### config.mk
export PLATFORM = ihp-sg13g2
export DESIGN_NAME = trace_event_mux
export DESIGN_NICKNAME = d
export VERILOG_FILES = /design/src/rtl/trace_pkg.sv /design/src/rtl/trace_evt_fifo.sv /design/src/rtl/trace_event_mux.sv
export SDC_FILE = /design/constraint.sdc
export NUM_CORES = 1
export LEC_CHECK = 0
export BUFFER_PORTS_ARGS = -buffer_cell sg13g2_buf_2
export CAP_MARGIN = 20
export CORE_ASPECT_RATIO = 0.5
export CORE_MARGIN = 20
export CORE_UTILIZATION = 49
export CTS_BUF_LIST = sg13g2_buf_16
export DETAILED_ROUTE_END_ITERATION = 10
export HOLD_SLACK_MARGIN = 0.06
export PLACE_DENSITY = 0.74
export RECOVER_POWER = 50
export SLEW_MARGIN = 20
export SYNTH_ARGS = -nofsm -noshare
export SYNTH_HDL_FRONTEND = slang
export SYNTH_SLANG_ARGS = --single-unit
### constraint.sdc
create_clock -name clk -period 1.97 [get_ports clk]
set_input_delay 0.394 -clock clk [delete_from_list [all_inputs] [get_ports clk]]
set_output_delay 0.394 -clock clk [all_outputs]
set_load 0.02 [all_outputs]
### src/rtl/trace_pkg.sv
// Shared constants for the trace event path: event types, source codes,
// trace word field offsets and an event packing helper.
package trace_pkg;

    localparam logic [7:0] TRC_T_IDLE    = 8'h00;
    localparam logic [7:0] TRC_T_START   = 8'h01;
    localparam logic [7:0] TRC_T_STOP    = 8'h02;
    localparam logic [7:0] TRC_T_CMD     = 8'h03;
    localparam logic [7:0] TRC_T_STATUS  = 8'h04;
    localparam logic [7:0] TRC_T_ERROR   = 8'h05;
    localparam logic [7:0] TRC_T_IRQ     = 8'h06;
    localparam logic [7:0] TRC_T_DATA    = 8'h07;
    localparam logic [7:0] TRC_T_TRIGGER = 8'h0F;

    localparam logic [7:0] TRC_S_SYSTEM  = 8'h00;
    localparam logic [7:0] TRC_S_USB     = 8'h01;
    localparam logic [7:0] TRC_S_FDC0    = 8'h02;
    localparam logic [7:0] TRC_S_FDC1    = 8'h03;
    localparam logic [7:0] TRC_S_HDD     = 8'h04;
    localparam logic [7:0] TRC_S_PLL     = 8'h05;
    localparam logic [7:0] TRC_S_DMA     = 8'h06;
    localparam logic [7:0] TRC_S_CPU     = 8'h07;
    localparam logic [7:0] TRC_S_TIMER   = 8'h08;
    localparam logic [7:0] TRC_S_DEBUG   = 8'h09;

    localparam int TRC_DATA_LSB = 0;
    localparam int TRC_SRC_LSB  = 32;
    localparam int TRC_TYPE_LSB = 40;
    localparam int TRC_TS_LSB   = 48;
    localparam int TRC_EVT_W    = 48;
    localparam int TRC_WORD_W   = 64;

    function automatic logic [TRC_EVT_W-1:0] trc_pack(
        input logic [7:0]  t,
        input logic [7:0]  s,
        input logic [31:0] d
    );
        return {t, s, d};
    endfunction

endpackage

### src/rtl/trace_evt_fifo.sv
// Per-source event FIFO. A push into a full FIFO is accepted only when the
// same cycle also pops it, so occupancy stays at full.
module trace_evt_fifo
    import trace_pkg::*;
#(
    parameter int AW = 2,
    parameter int W  = TRC_EVT_W
) (
    input  logic         clk,
    input  logic         rst_n,
    input  logic         clear,
    input  logic         push,
    input  logic         pop,
    input  logic [W-1:0] din,
    output logic [W-1:0] dout,
    output logic         full,
    output logic         empty
);

    localparam int DEPTH = 1 << AW;

    logic [W-1:0]  r_mem [DEPTH];
    logic [AW-1:0] r_wptr;
    logic [AW-1:0] r_rptr;
    logic [AW:0]   r_cnt;
    logic          w_do_push;
    logic          w_do_pop;

    assign full      = (r_cnt == (AW+1)'(DEPTH));
    assign empty     = (r_cnt == '0);
    assign w_do_pop  = pop & ~empty;
    assign w_do_push = push & (~full | w_do_pop);
    assign dout      = r_mem[r_rptr];

    // Pointer and occupancy tracking; clear flushes without touching storage.
    always_ff @(posedge clk or negedge rst_n) begin
        if (!rst_n) begin
            r_wptr <= '0;
            r_rptr <= '0;
            r_cnt  <= '0;
        end else if (clear) begin
            r_wptr <= '0;
            r_rptr <= '0;
            r_cnt  <= '0;
        end else begin
            if (w_do_push) r_wptr <= r_wptr + 1'b1;
            if (w_do_pop)  r_rptr <= r_rptr + 1'b1;
            case ({w_do_push, w_do_pop})
                2'b10:   r_cnt <= r_cnt + 1'b1;
                2'b01:   r_cnt <= r_cnt - 1'b1;
                default: r_cnt <= r_cnt;
            endcase
        end
    end

    // Storage array; contents behind the read pointer are don't-care.
    always_ff @(posedge clk) begin
        if (w_do_push && !clear) r_mem[r_wptr] <= din;
    end

endmodule

### src/rtl/trace_event_mux.sv
// Trace front end: per-source FIFOs, round-robin arbiter, drop counting.
// Optional drop marker word enabled by `TRACE_DROP_MARKER_EN.
module trace_event_mux
    import trace_pkg::*;
#(
    parameter int NUM_SRC = 4,
    parameter int FIFO_AW = 2
) (
    input  logic                  clk,
    input  logic                  rst_n,
    input  logic                  enable,
    input  logic                  clear,
    input  logic [NUM_SRC-1:0]    src_valid,
    input  logic [8*NUM_SRC-1:0]  src_type,
    input  logic [8*NUM_SRC-1:0]  src_id,
    input  logic [32*NUM_SRC-1:0] src_data,
    output logic [63:0]           trace_data,
    output logic                  trace_write,
    output logic [NUM_SRC-1:0]    src_full,
    output logic [15:0]           drop_count,
    output logic                  overflow
);

    logic [NUM_SRC-1:0]   w_push;
    logic [NUM_SRC-1:0]   w_drop;
    logic [NUM_SRC-1:0]   w_pop;
    logic [NUM_SRC-1:0]   w_full;
    logic [NUM_SRC-1:0]   w_empty;
    logic [TRC_EVT_W-1:0] w_fdin  [NUM_SRC];
    logic [TRC_EVT_W-1:0] w_fdout [NUM_SRC];
    logic [TRC_EVT_W-1:0] w_sel;

    logic [2:0]  r_rr;
    logic [2:0]  w_hi;
    logic [2:0]  w_lo;
    logic        w_hi_vld;
    logic        w_lo_vld;
    logic [2:0]  w_gnt;
    logic        w_gnt_vld;
    logic [2:0]  w_rr_nxt;

    logic [3:0]  w_ndrop;
    logic [16:0] w_dsum;
    logic [15:0] r_drop_cnt;
    logic        r_ovf;
    logic [63:0] r_tdata;
    logic        r_twrite;

    logic                 w_mk_gnt;
    logic [TRC_EVT_W-1:0] w_mk_word;

    for (genvar g = 0; g < NUM_SRC; g++) begin : g_src
        assign w_push[g] = src_valid[g] & enable & ~clear
                         & (src_type[8*g +: 8] != TRC_T_IDLE);
        assign w_drop[g] = w_push[g] & w_full[g] & ~w_pop[g];
        assign w_pop[g]  = w_gnt_vld & ~w_mk_gnt & (w_gnt == 3'(g));
        assign w_fdin[g] = trc_pack(src_type[8*g +: 8],
                                    src_id[8*g +: 8],
                                    src_data[32*g +: 32]);

        trace_evt_fifo #(
            .AW (FIFO_AW),
            .W  (TRC_EVT_W)
        ) u_fifo (
            .clk   (clk),
            .rst_n (rst_n),
            .clear (clear),
            .push  (w_push[g] & ~w_drop[g]),
            .pop   (w_pop[g]),
            .din   (w_fdin[g]),
            .dout  (w_fdout[g]),
            .full  (w_full[g]),
            .empty (w_empty[g])
        );
    end

    // Round robin: lowest non-empty source at/after the pointer, else wrap.
    always_comb begin
        w_hi_vld = 1'b0;
        w_hi     = '0;
        w_lo_vld = 1'b0;
        w_lo     = '0;
        for (int s = NUM_SRC - 1; s >= 0; s--) begin
            if (!w_empty[s]) begin
                w_lo_vld = 1'b1;
                w_lo     = 3'(s);
                if (3'(s) >= r_rr) begin
                    w_hi_vld = 1'b1;
                    w_hi     = 3'(s);
                end
            end
        end
    end

    assign w_gnt     = w_hi_vld ? w_hi : w_lo;
    assign w_gnt_vld = w_lo_vld;
    assign w_rr_nxt  = (w_gnt == 3'(NUM_SRC - 1)) ? 3'd0 : w_gnt + 3'd1;

    // Head entry of the popped FIFO and the number of drops this cycle.
    always_comb begin
        w_sel   = '0;
        w_ndrop = '0;
        for (int s = 0; s < NUM_SRC; s++) begin
            if (w_pop[s]) w_sel = w_fdout[s];
            w_ndrop = w_ndrop + {3'b000, w_drop[s]};
        end
    end

    assign w_dsum = {1'b0, r_drop_cnt} + {13'd0, w_ndrop};

`ifdef TRACE_DROP_MARKER_EN
    logic        r_mk_pend;
    logic [7:0]  r_mk_map;
    logic [15:0] r_mk_delta;
    logic [7:0]  w_dmap;
    logic [16:0] w_mk_sum;

    assign w_dmap    = 8'(w_drop);
    assign w_mk_sum  = {1'b0, r_mk_delta} + {13'd0, w_ndrop};
    assign w_mk_gnt  = r_mk_pend;
    assign w_mk_word = trc_pack(TRC_T_ERROR, TRC_S_DEBUG,
                                {r_mk_map, 8'h00, r_mk_delta});

    // Marker bookkeeping; emission restarts accumulation from this cycle's drops.
    always_ff @(posedge clk or negedge rst_n) begin
        if (!rst_n) begin
            r_mk_pend  <= 1'b0;
            r_mk_map   <= '0;
            r_mk_delta <= '0;
        end else if (clear) begin
            r_mk_pend  <= 1'b0;
            r_mk_map   <= '0;
            r_mk_delta <= '0;
        end else if (r_mk_pend) begin
            r_mk_pend  <= |w_drop;
            r_mk_map   <= w_dmap;
            r_mk_delta <= {12'd0, w_ndrop};
        end else if (|w_drop) begin
            r_mk_pend  <= 1'b1;
            r_mk_map   <= r_mk_map | w_dmap;
            r_mk_delta <= w_mk_sum[16] ? 16'hFFFF : w_mk_sum[15:0];
        end
    end
`else
    assign w_mk_gnt  = 1'b0;
    assign w_mk_word = '0;
`endif

    // Output word register and round-robin pointer update.
    always_ff @(posedge clk or negedge rst_n) begin
        if (!rst_n) begin
            r_tdata  <= '0;
            r_twrite <= 1'b0;
            r_rr     <= '0;
        end else if (clear) begin
            r_tdata  <= '0;
            r_twrite <= 1'b0;
            r_rr     <= '0;
        end else if (w_mk_gnt) begin
            r_tdata  <= {16'h0000, w_mk_word};
            r_twrite <= 1'b1;
        end else if (w_gnt_vld) begin
            r_tdata  <= {16'h0000, w_sel};
            r_twrite <= 1'b1;
            r_rr     <= w_rr_nxt;
        end else begin
            r_twrite <= 1'b0;
        end
    end

    // Saturating drop counter and sticky overflow flag.
    always_ff @(posedge clk or negedge rst_n) begin
        if (!rst_n) begin
            r_drop_cnt <= '0;
            r_ovf      <= 1'b0;
        end else if (clear) begin
            r_drop_cnt <= '0;
            r_ovf      <= 1'b0;
        end else if (|w_drop) begin
            r_drop_cnt <= w_dsum[16] ? 16'hFFFF : w_dsum[15:0];
            r_ovf      <= 1'b1;
        end
    end

    assign trace_data  = r_tdata;
    assign trace_write = r_twrite;
    assign src_full    = w_full;
    assign drop_count  = r_drop_cnt;
    assign overflow    = r_ovf;

endmodule
### After elaboration in Yosys (flattened, before gate mapping)

Memories as Yosys holds them, arrays and structs flattened.
Index checks and enable logic that the tools add are counted.

* add/sub/neg operators: 21
* $lt $le $gt $ge: 4
* eq/ne operators: 15
* mux-type cells: 73
* bitwise gates (word level): 57
* reductions and logical operators: 29

Operators with widths (count)
* two-way mux 48 bit: 4
* two-way mux 64 bit: 2
* two-way mux 3 bit: 17
* two-way mux 16 bit: 3
* two-way mux 2 bit: 19
* bitwise AND 1 bit: 36
* nonzero test 8 bit: 4
* two-way mux 1 bit: 24
* case mux 3 bit (2 select lines): 4
* nonzero test 2 bit: 10
* adder 16 x 4 -> 17 bit: 1
* inverter 1 bit: 17
* adder 2 x 1 -> 2 bit (second input constant): 8
* adder 3 x 1 -> 3 bit (second input constant): 5
* zero test 3 bit: 5
* equality test 3 bit (second input constant): 4
* nonzero test 3 bit: 4
* subtractor 3 x 1 -> 3 bit (second input constant): 4
* equality test 2 x 1 -> 1 bit (second input constant): 4
* equality test 2 bit (second input constant): 4
* equality test 3 x 2 -> 1 bit (second input constant): 2
* greater-or-equal comparator 1 x 3 -> 1 bit (first input constant): 2
* greater-or-equal comparator 2 x 3 -> 1 bit (first input constant): 2
* adder 3 x 1 -> 4 bit: 1
* other kinds (7): 13

* register bits after elaboration: 113
* bits in writable memories: 768
* logic and storage cells: 220
* memories: 4

Memories
* g_src[0].u_fifo.r_mem: depth 4, width 48, rd ports 1, clocked after memory_dff 0, write ports 1, RTL line trace_evt_fifo.sv:22 `logic [W-1:0] r_mem [DEPTH];`
* g_src[1].u_fifo.r_mem: depth 4, width 48, rd ports 1, clocked after memory_dff 0, write ports 1, RTL line trace_evt_fifo.sv:22
* g_src[2].u_fifo.r_mem: depth 4, width 48, rd ports 1, clocked after memory_dff 0, write ports 1, RTL line trace_evt_fifo.sv:22
* g_src[3].u_fifo.r_mem: depth 4, width 48, rd ports 1, clocked after memory_dff 0, write ports 1, RTL line trace_evt_fifo.sv:22

### Logic depth before layout (Yosys ltp)

Gate-level depths: netlist of run 1.

* depth after elaboration: 21
* gate-level depth with buffers: 15
* mapped depth without buffers: 10

### Hierarchy

Synthesis of run 1 repeated with hierarchy kept, for this count alone.

* cell total of the unflattened synthesis: 2596
* area, all modules: 72133.1 um2

By module, submodules not included
* trace_evt_fifo (g_src[1].u_fifo ...): instances 2, cells an instance 526, area each 16095.5 um2, sequential area each 9748.8 um2
* trace_evt_fifo (g_src[0].u_fifo): instances 1, cells an instance 531, area each 16255.2 um2, sequential area each 9748.8 um2
* trace_evt_fifo (g_src[3].u_fifo): instances 1, cells an instance 525, area each 16077.4 um2, sequential area each 9748.8 um2
* trace_event_mux: instances 1, cells an instance 488, area each 7609.4 um2, sequential area each 3331.2 um2

### Worst setup path before layout of run 1

No wires, ideal clock.

* path kind: input -> register
* from: in clear
* to: reg r_drop_cnt[10], in the netlist drop_count[10]
* library setup time: 0.138 ns
* arrival: 1.643 ns
* setup slack: 0.189 ns
* stages: 12
* path through: buf_4 > nand3b_1 > a21oi_2 > nand2_1 > or2_1 > buf_2 > a21oi_1 > a21oi_2 > nor3_2 > buf_8 > nand4_1 > a221oi_1

* word-level cells in the longest chain between the ends: 12
* elaborated cells on any way between the ends: 26
* those cells by class: add/sub: 4; mux: 3; bitwise: 17; reduce/logical: 2

RTL lines
* start, declared: RTL line trace_event_mux.sv:12 `input logic clear,`
* inverter 1 bit: RTL line trace_event_mux.sv:53 `assign w_push[g] = src_valid[g] & enable & ~clear`
* bitwise AND 1 bit: RTL line trace_event_mux.sv:53
* bitwise AND 1 bit: RTL line trace_event_mux.sv:54 `& (src_type[8*g +: 8] != TRC_T_IDLE);`
* bitwise AND 1 bit (2 in series): RTL line trace_event_mux.sv:55 `assign w_drop[g] = w_push[g] & w_full[g] & ~w_pop[g];`
* adder 1 x 1 -> 2 bit: RTL line trace_event_mux.sv:105 `w_ndrop = w_ndrop + {3'b000, w_drop[s]};`
* adder 2 x 1 -> 3 bit: RTL line trace_event_mux.sv:105
* adder 3 x 1 -> 4 bit: RTL line trace_event_mux.sv:105
* adder 16 x 4 -> 17 bit: RTL line trace_event_mux.sv:109 `assign w_dsum = {1'b0, r_drop_cnt} + {13'd0, w_ndrop};`
* two-way mux 16 bit: RTL line trace_event_mux.sv:180 `r_drop_cnt <= w_dsum[16] ? 16'hFFFF : w_dsum[15:0];`
* two-way mux 16 bit: RTL line trace_event_mux.sv:179 `end else if (|w_drop) begin`
* two-way mux 16 bit: RTL line trace_event_mux.sv:176 `end else if (clear) begin`
* end signal, assigned: RTL line trace_event_mux.sv:180
* end, declared: RTL line trace_event_mux.sv:44 `logic [15:0] r_drop_cnt;`

Several ways; a longest one is shown, not always the timed one. The select of a mux whose other input is x is not followed.
A chain may end at the register's enable or synchronous reset.

### Worst setup path in the final report of run 1

* from: in clear
* to: reg r_tdata[8], in the netlist trace_data[8]

* word-level cells in the longest chain between the ends: 1
* elaborated cells on any way between the ends: 2
* those cells by class: mux: 1; reduce/logical: 1

RTL lines
* two-way mux 64 bit or nonzero test 2 bit (tied branches)
* end signal, assigned: RTL line trace_event_mux.sv:160 `r_tdata <= {16'h0000, w_mk_word};`
* end signal, assigned: RTL line trace_event_mux.sv:163 `r_tdata <= {16'h0000, w_sel};`
* end, declared: RTL line trace_event_mux.sv:46 `logic [63:0] r_tdata;`

Several ways; a longest one is shown, not always the timed one.

==> results.toml, run 1 <==
[floorplan]
die_w_um = 586
nWellTaps = 0
io_pins = 286
fp.dieH_um = 313
start_util_pct = 49.9
rows = 71
coreArea_um2 = 146000
die_area_um2 = 183000

[synthesis]
synth.distinct_cells = 38
synth_common_cells = "dfrbpq_1 (864), mux2_1 (818), mux4_1 (192), buf_1 (150), a22oi_1 (102)"
synth_top_area_share_pct = 58.0
synth_ff_type = "dfrbpq_1"
synth.cell_area_um2 = 73000
synth_area_leader_cell = "dfrbpq_1"
synth_xor_area_share_pct = 0.557
synthMuxAreaShare_pct = 30.4
yosysWarnings = 1
ys_ff_latch = 864
synth_most_common_cell = "dfrbpq_1"
synth_comb_area_leader = "multiplexers"
synthCells = 2682
synth_area_leaders = "dfrbpq_1 (58%), mux2_1 (20%), mux4_1 (10%)"
synth-seq-area-share_pct = 58.0
avgSynthCellArea_um2 = 27.2
yosys.area_share.simple_pct = 3.23
synth_compound_area_share_pct = 3.07

[pwr]
p_seq_share_pct = 50.6
pwr-share-clk_pct = 24.8
p_int_mw = 45.1
vdd_ir_drop_max_mv = 17.0
power_mw = 58.8
p_sw_share_pct = 23.3
leakagePower_nw = 4310
power_frac_comb_pct = 24.6
power_density_nw_per_um2 = 664
p_switching_mw = 13.7

[global_routing]
grt_max_degree = 17
grt_usage_pct = 10.1
grt_overflow = 0
grt_pass1_vias = 26569
grt_pass1_wl_um = 213000
antenna_found_initial = 0

[place]
portBuffers = 269
dp_hpwl_um = 114000
gp_congestion = 0.502
dpl_cell_area_um2 = 82400

[finish]
area_growth_syn_to_layout_pct = 21.3
diodes = 0
drive_gt1_share_pct = 16.5
utilization_pct = 60.5
final_area_um2 = 88600
nets = 4174

[clocking]
clk_pin_slew_worst_paths_ns = 0.03
ctsHoldBuffers = 0
htree_levels = 4
tritoncts = "built"
cts_buffer_depth = 3
numCtsBuffers = 125
clkLatencyLatePin_ns = 0.35
clock_sinks = 864
cts-root-buf = "buf_16"

[sta]
drv_fanout = 1
setup_violations = 0
slew_viol_final = 0
skew_ns = 0.0111
worstMarginPinSlew_ns = 0.522
rsz0062_at_grt = "yes"
slew_headroom_pct = 79.2
hold_violations = 0
min_period_ns = 1.88
period_share_pct = 95.5
fmaxAchievable_ghz = 0.532

[drt]
drt-total-wl_um = 146000
drc_errors = 0
dr.pass1.iters = 4
detail-route-antenna-nets = 0
routedWlPerCell_um = 36.7
drt_iter0_drc = 1231
vias_per_cell = 6.10
vias = 24263

[flow_run]
drv_cap = 0

[setup_path]
worstPathMaxFanout = 8
cp.arrival_ns = 2.09
cp_common_cell = "buf_1"
crit_family = "buffers and inverters"
cp_cell_sequence = "buf_2, buf_1, buf_1, nor3_1, buf_2, buf_1, buf_1, a22oi_1, o21ai_1"
critPathLaunchType = "input pin"
cp-end-kind = "flip-flop"
criticalPathCategory = "in -> reg"
worst_ep_required_time_ns = 2.18
crit_slowest_cell = "nor3_1"
slowest_delay_ns = 0.36
critPathBufInv = 6

[outcome]
violations = "max-fanout violations"
outcome = "finished, violations left"

[min_path]
hp-class = "in -> reg"
## power by group through the flow
stage / clock (mW) / sequential, mW / combinational (mW)
floorplan: 0 / 29.4 / 9.45
global placement: 0 / 29.8 / 14.1
detailed placement: 0 / 29.9 / 14.3
CTS: 14.7 / 29.7 / 14.5
global route: 15.3 / 30.0 / 15.5
finish: 14.6 / 29.7 / 14.5
## per-layer routing
metal,routed length [µm],up-vias,part of all wire (%),global-route usage [%]
Metal4,2930,10,2.0,0.170
Metal1,-,12530,-,-
Metal3,62600,392,43,15.9
Metal2,79400,11331,54,24.7
Metal5,1000,-,0.69,0.260
## cell type report
type	instances	area (µm²)
fillers	6688	57800
flip-flops and latches	864	42300
multi-input cells	1505	27200
repair buffers	667	7330
clock buffers	129	5850
tie cells	784	5690
inverters	27	151
## cells by family after synthesis
kind of cell	after synthesis
xor+xnor	28
compound gates	218
other cells	2
buf+inv	311
mux	1010
flops	864
simple gates	249
## stage by stage
step | setup TNS [ns] | hold WS, ns | std cells | worst slack (ns)
3_3_place_gp | -21.33 | 0.300 | 3825 | -0.451
4_1_cts | 0 | 0.168 | 3962 | 0.00278
2_1_floorplan | 0 | 0.291 | 3464 | 0.189
6_report | 0 | 0.257 | 3976 | 0.0892
3_5_place_dp | -21.49 | 0.309 | 3826 | -0.487
5_1_grt | -0.455 | 0.182 | 3976 | -0.0348
## sequential cells by signal, summed over array words and instances, names as in the netlist
signal / cells
trace_write: 1
g_src.u_fifo.r_mem: 768
overflow: 1
r_rr: 2
g_src.u_fifo.r_cnt: 12
g_src.u_fifo.r_rptr: 8
trace_data: 48
drop_count: 16
g_src.u_fifo.r_wptr: 8
## cells in the final DEF, fill, tap and decap left out, types with 8 or more instances in the layout
cell type,count
mux2_1,818
buf_2,342
nor3_2,13
a221oi_1,9
nor3_1,10
buf_16,135
buf_8,77
mux4_1,192
nor2_1,41
tielo,16
or2_1,8
o21ai_1,70
a21oi_1,30
xnor2_1,19
nor2b_1,59
buf_4,53
xor2_1,9
nand2_1,31
tiehi,768
buf_1,189
and2_1,12
nor4_1,15
a22oi_1,102
dfrbpq_1,858
nor2_2,10
nand3_1,11
inv_1,25
## worst paths after layout
path / startpoint / endpoint / slack (ns) / depth (start not counted)
setup reg to reg: g_src[0].u_fifo.r_cnt[0] / g_src[1].u_fifo.r_mem[1][14] / 0.13 / 11
hold reg to reg: g_src[3].u_fifo.r_mem[3][15] / g_src[3].u_fifo.r_mem[3][15] / 0.31 / 1
hold / removal: src_data[22] / g_src[0].u_fifo.r_mem[3][22] / 0.26 / 2
setup / recovery: clear / trace_data[8] / 0.09 / 9
max in group asynchronous: rst_n / trace_data[5] / 0.73 / 4
min in group asynchronous: rst_n / trace_data[2] / 0.53 / 1
## what timing repair did
action | 4_1_cts | 5_1_grt
pin swaps | 2 | 3
gates resized for setup | 5 | 22
setup endpoints to repair | 118 | 427
setup buffers | 7 | 14
Power figures use the tool's default switching activity.
==> inputs of run 2 (changes only) <==
--- a/config.mk
+++ b/config.mk
@@ -10,7 +10,7 @@
 export CORE_ASPECT_RATIO = 0.5
 export CORE_MARGIN = 20
 export CORE_UTILIZATION = 49
-export CTS_BUF_LIST = sg13g2_buf_16
+export CTS_BUF_LIST = sg13g2_buf_8
 export DETAILED_ROUTE_END_ITERATION = 10
 export HOLD_SLACK_MARGIN = 0.06
 export PLACE_DENSITY = 0.74
==> results.toml, run 2 (same netlist as run 1, synthesis figures left out) <==
[outcome]
outcome = "finished, violations left"
violations = "max-fanout violations"

[setup_path]
critPathLaunchType = "flip-flop"
cp-end-kind = "flip-flop"
r2r-start = "g_src[0].u_fifo.r_cnt[1]"
criticalPathCategory = "reg -> reg"
worstPathMaxFanout = 7
cp.arrival_ns = 2.15
crit_start = "g_src[0].u_fifo.r_cnt[1]"
worst_ep_required_time_ns = 2.23

[drt]
routedWlPerCell_um = 36.3
dr.pass1.iters = 5
drt-total-wl_um = 144000
vias = 24148
detail-route-antenna-nets = 0
drc_errors = 0
drt_iter0_drc = 1262
vias_per_cell = 6.08

[finish]
utilization_pct = 58.6
regMostFlops = "g_src.u_fifo.r_mem"
largest_reg_flops = 768
nets = 4172
final_cell_mix = "dfrbpq_1 (857), mux2_1 (818), tiehi (768)"
multi_input_area_um2 = 27200
final_area_um2 = 85700
diodes = 0
area_growth_syn_to_layout_pct = 17.4
regArea_um2 = 42300
drive_gt1_share_pct = 16.4
final_common_cell = "dfrbpq_1"
fillers = 6999

[global_routing]
grt_pass1_wl_um = 211000
grt_max_degree = 17
grt_usage_pct = 9.93
grt_overflow = 0
antenna_found_initial = 0
grt_pass1_vias = 26455

[floorplan]
fp.dieH_um = 313
io_pins = 286
start_util_pct = 49.9
rows = 71
coreArea_um2 = 146000
nWellTaps = 0
die_w_um = 586
die_area_um2 = 183000

[place]
gp_congestion = 0.502
dpl_worst_slack_ns = -0.487
dp_hpwl_um = 114000
dpl_cell_area_um2 = 82400
portBuffers = 269

[clocking]
ctsHoldBuffers = 0
clock_sinks = 864
htree_levels = 4
cts_buffer_depth = 3
clkLatencyLatePin_ns = 0.40
clk_pin_slew_worst_paths_ns = 0.04
numCtsBuffers = 125
tritoncts = "built"
cts-root-buf = "buf_8"

[pwr]
vdd_ir_drop_max_mv = 15.0
power_density_nw_per_um2 = 621
leakagePower_nw = 4380

[sta]
min_period_ns = 1.88
setup_violations = 0
tns_ns = 0
rsz0062_at_grt = "yes"
slew_viol_final = 0
skew_ns = 0.0193
period_share_pct = 95.6
drv_fanout = 1
worstMarginPinSlew_ns = 0.513
hold_violations = 0
slew_headroom_pct = 79.5
setup_ws_ns = 0.0865
fmaxAchievable_ghz = 0.531

[min_path]
hp-start = "src_data[22]"
hp-class = "in -> reg"

[flow_run]
drv_cap = 0
-- run 2: cell count changes in the layout (fill, tap and decap cells not counted), sizes merged --
cell	previous run	this run
buf	796	794
-- run 2: final timing paths --
path	to	slack, ns	cells past startpoint
min in group asynchronous	trace_data[2]	0.51	1
max	g_src[1].u_fifo.r_mem[1][43]	0.09	10
min reg2reg	g_src[3].u_fifo.r_mem[3][18]	0.32	1
max reg2reg	g_src[1].u_fifo.r_mem[1][43]	0.09	10
max in group asynchronous	trace_data[5]	0.76	4
min	g_src[0].u_fifo.r_mem[3][22]	0.21	2
-- run 2: layout make-up --
class | count | share of cell area [%]
inverter | 27 | 0.171
clock buffer | 129 | 3.55
sequential | 864 | 49.4
timing repair buffer | 665 | 8.52
multi-input combinational | 1505 | 31.7
tie | 784 | 6.64
-- run 2: through the flow --
step / hold slack, ns / cells / power (mW)
final: 0.205 / 3974 / 53.2
after global routing: 0.122 / 3974 / 55.1
after CTS: 0.151 / 3961 / 53.2
after detailed placement: 0.309 / 3826 / 44.2
after global placement: 0.300 / 3825 / 43.9
after floorplan: 0.291 / 3464 / 38.9
-- run 2: where the power goes --
part           switching [mW]  total (mW)  internal [mW]
registers                1.29        29.7           28.4
clock network            4.28        9.09           4.81
logic                    7.31        14.5           7.15
-- run 2: critical path: stages, from the launching register on --
cell      delay, ns
dfrbpq_2       0.22
nor3_2         0.18
nand2_2        0.10
a221oi_1       0.19
buf_4          0.18
o21ai_1        0.12
buf_8          0.11
nor3_2         0.10
buf_2          0.12
buf_1          0.21
mux2_1         0.22
-- run 2: metal layers --
metal	routed length (µm)	track usage, %
Metal2	78300	24.2
Metal3	62700	16.1
Metal4	2540	0.0996
Metal5	612	0.108
-- run 2: what timing repair did --
action | CTS | global route
resized for setup | 4 | 18
setup buffers | 6 | 13
setup endpoints to repair | 82 | 383
pin swaps | 2 | 2
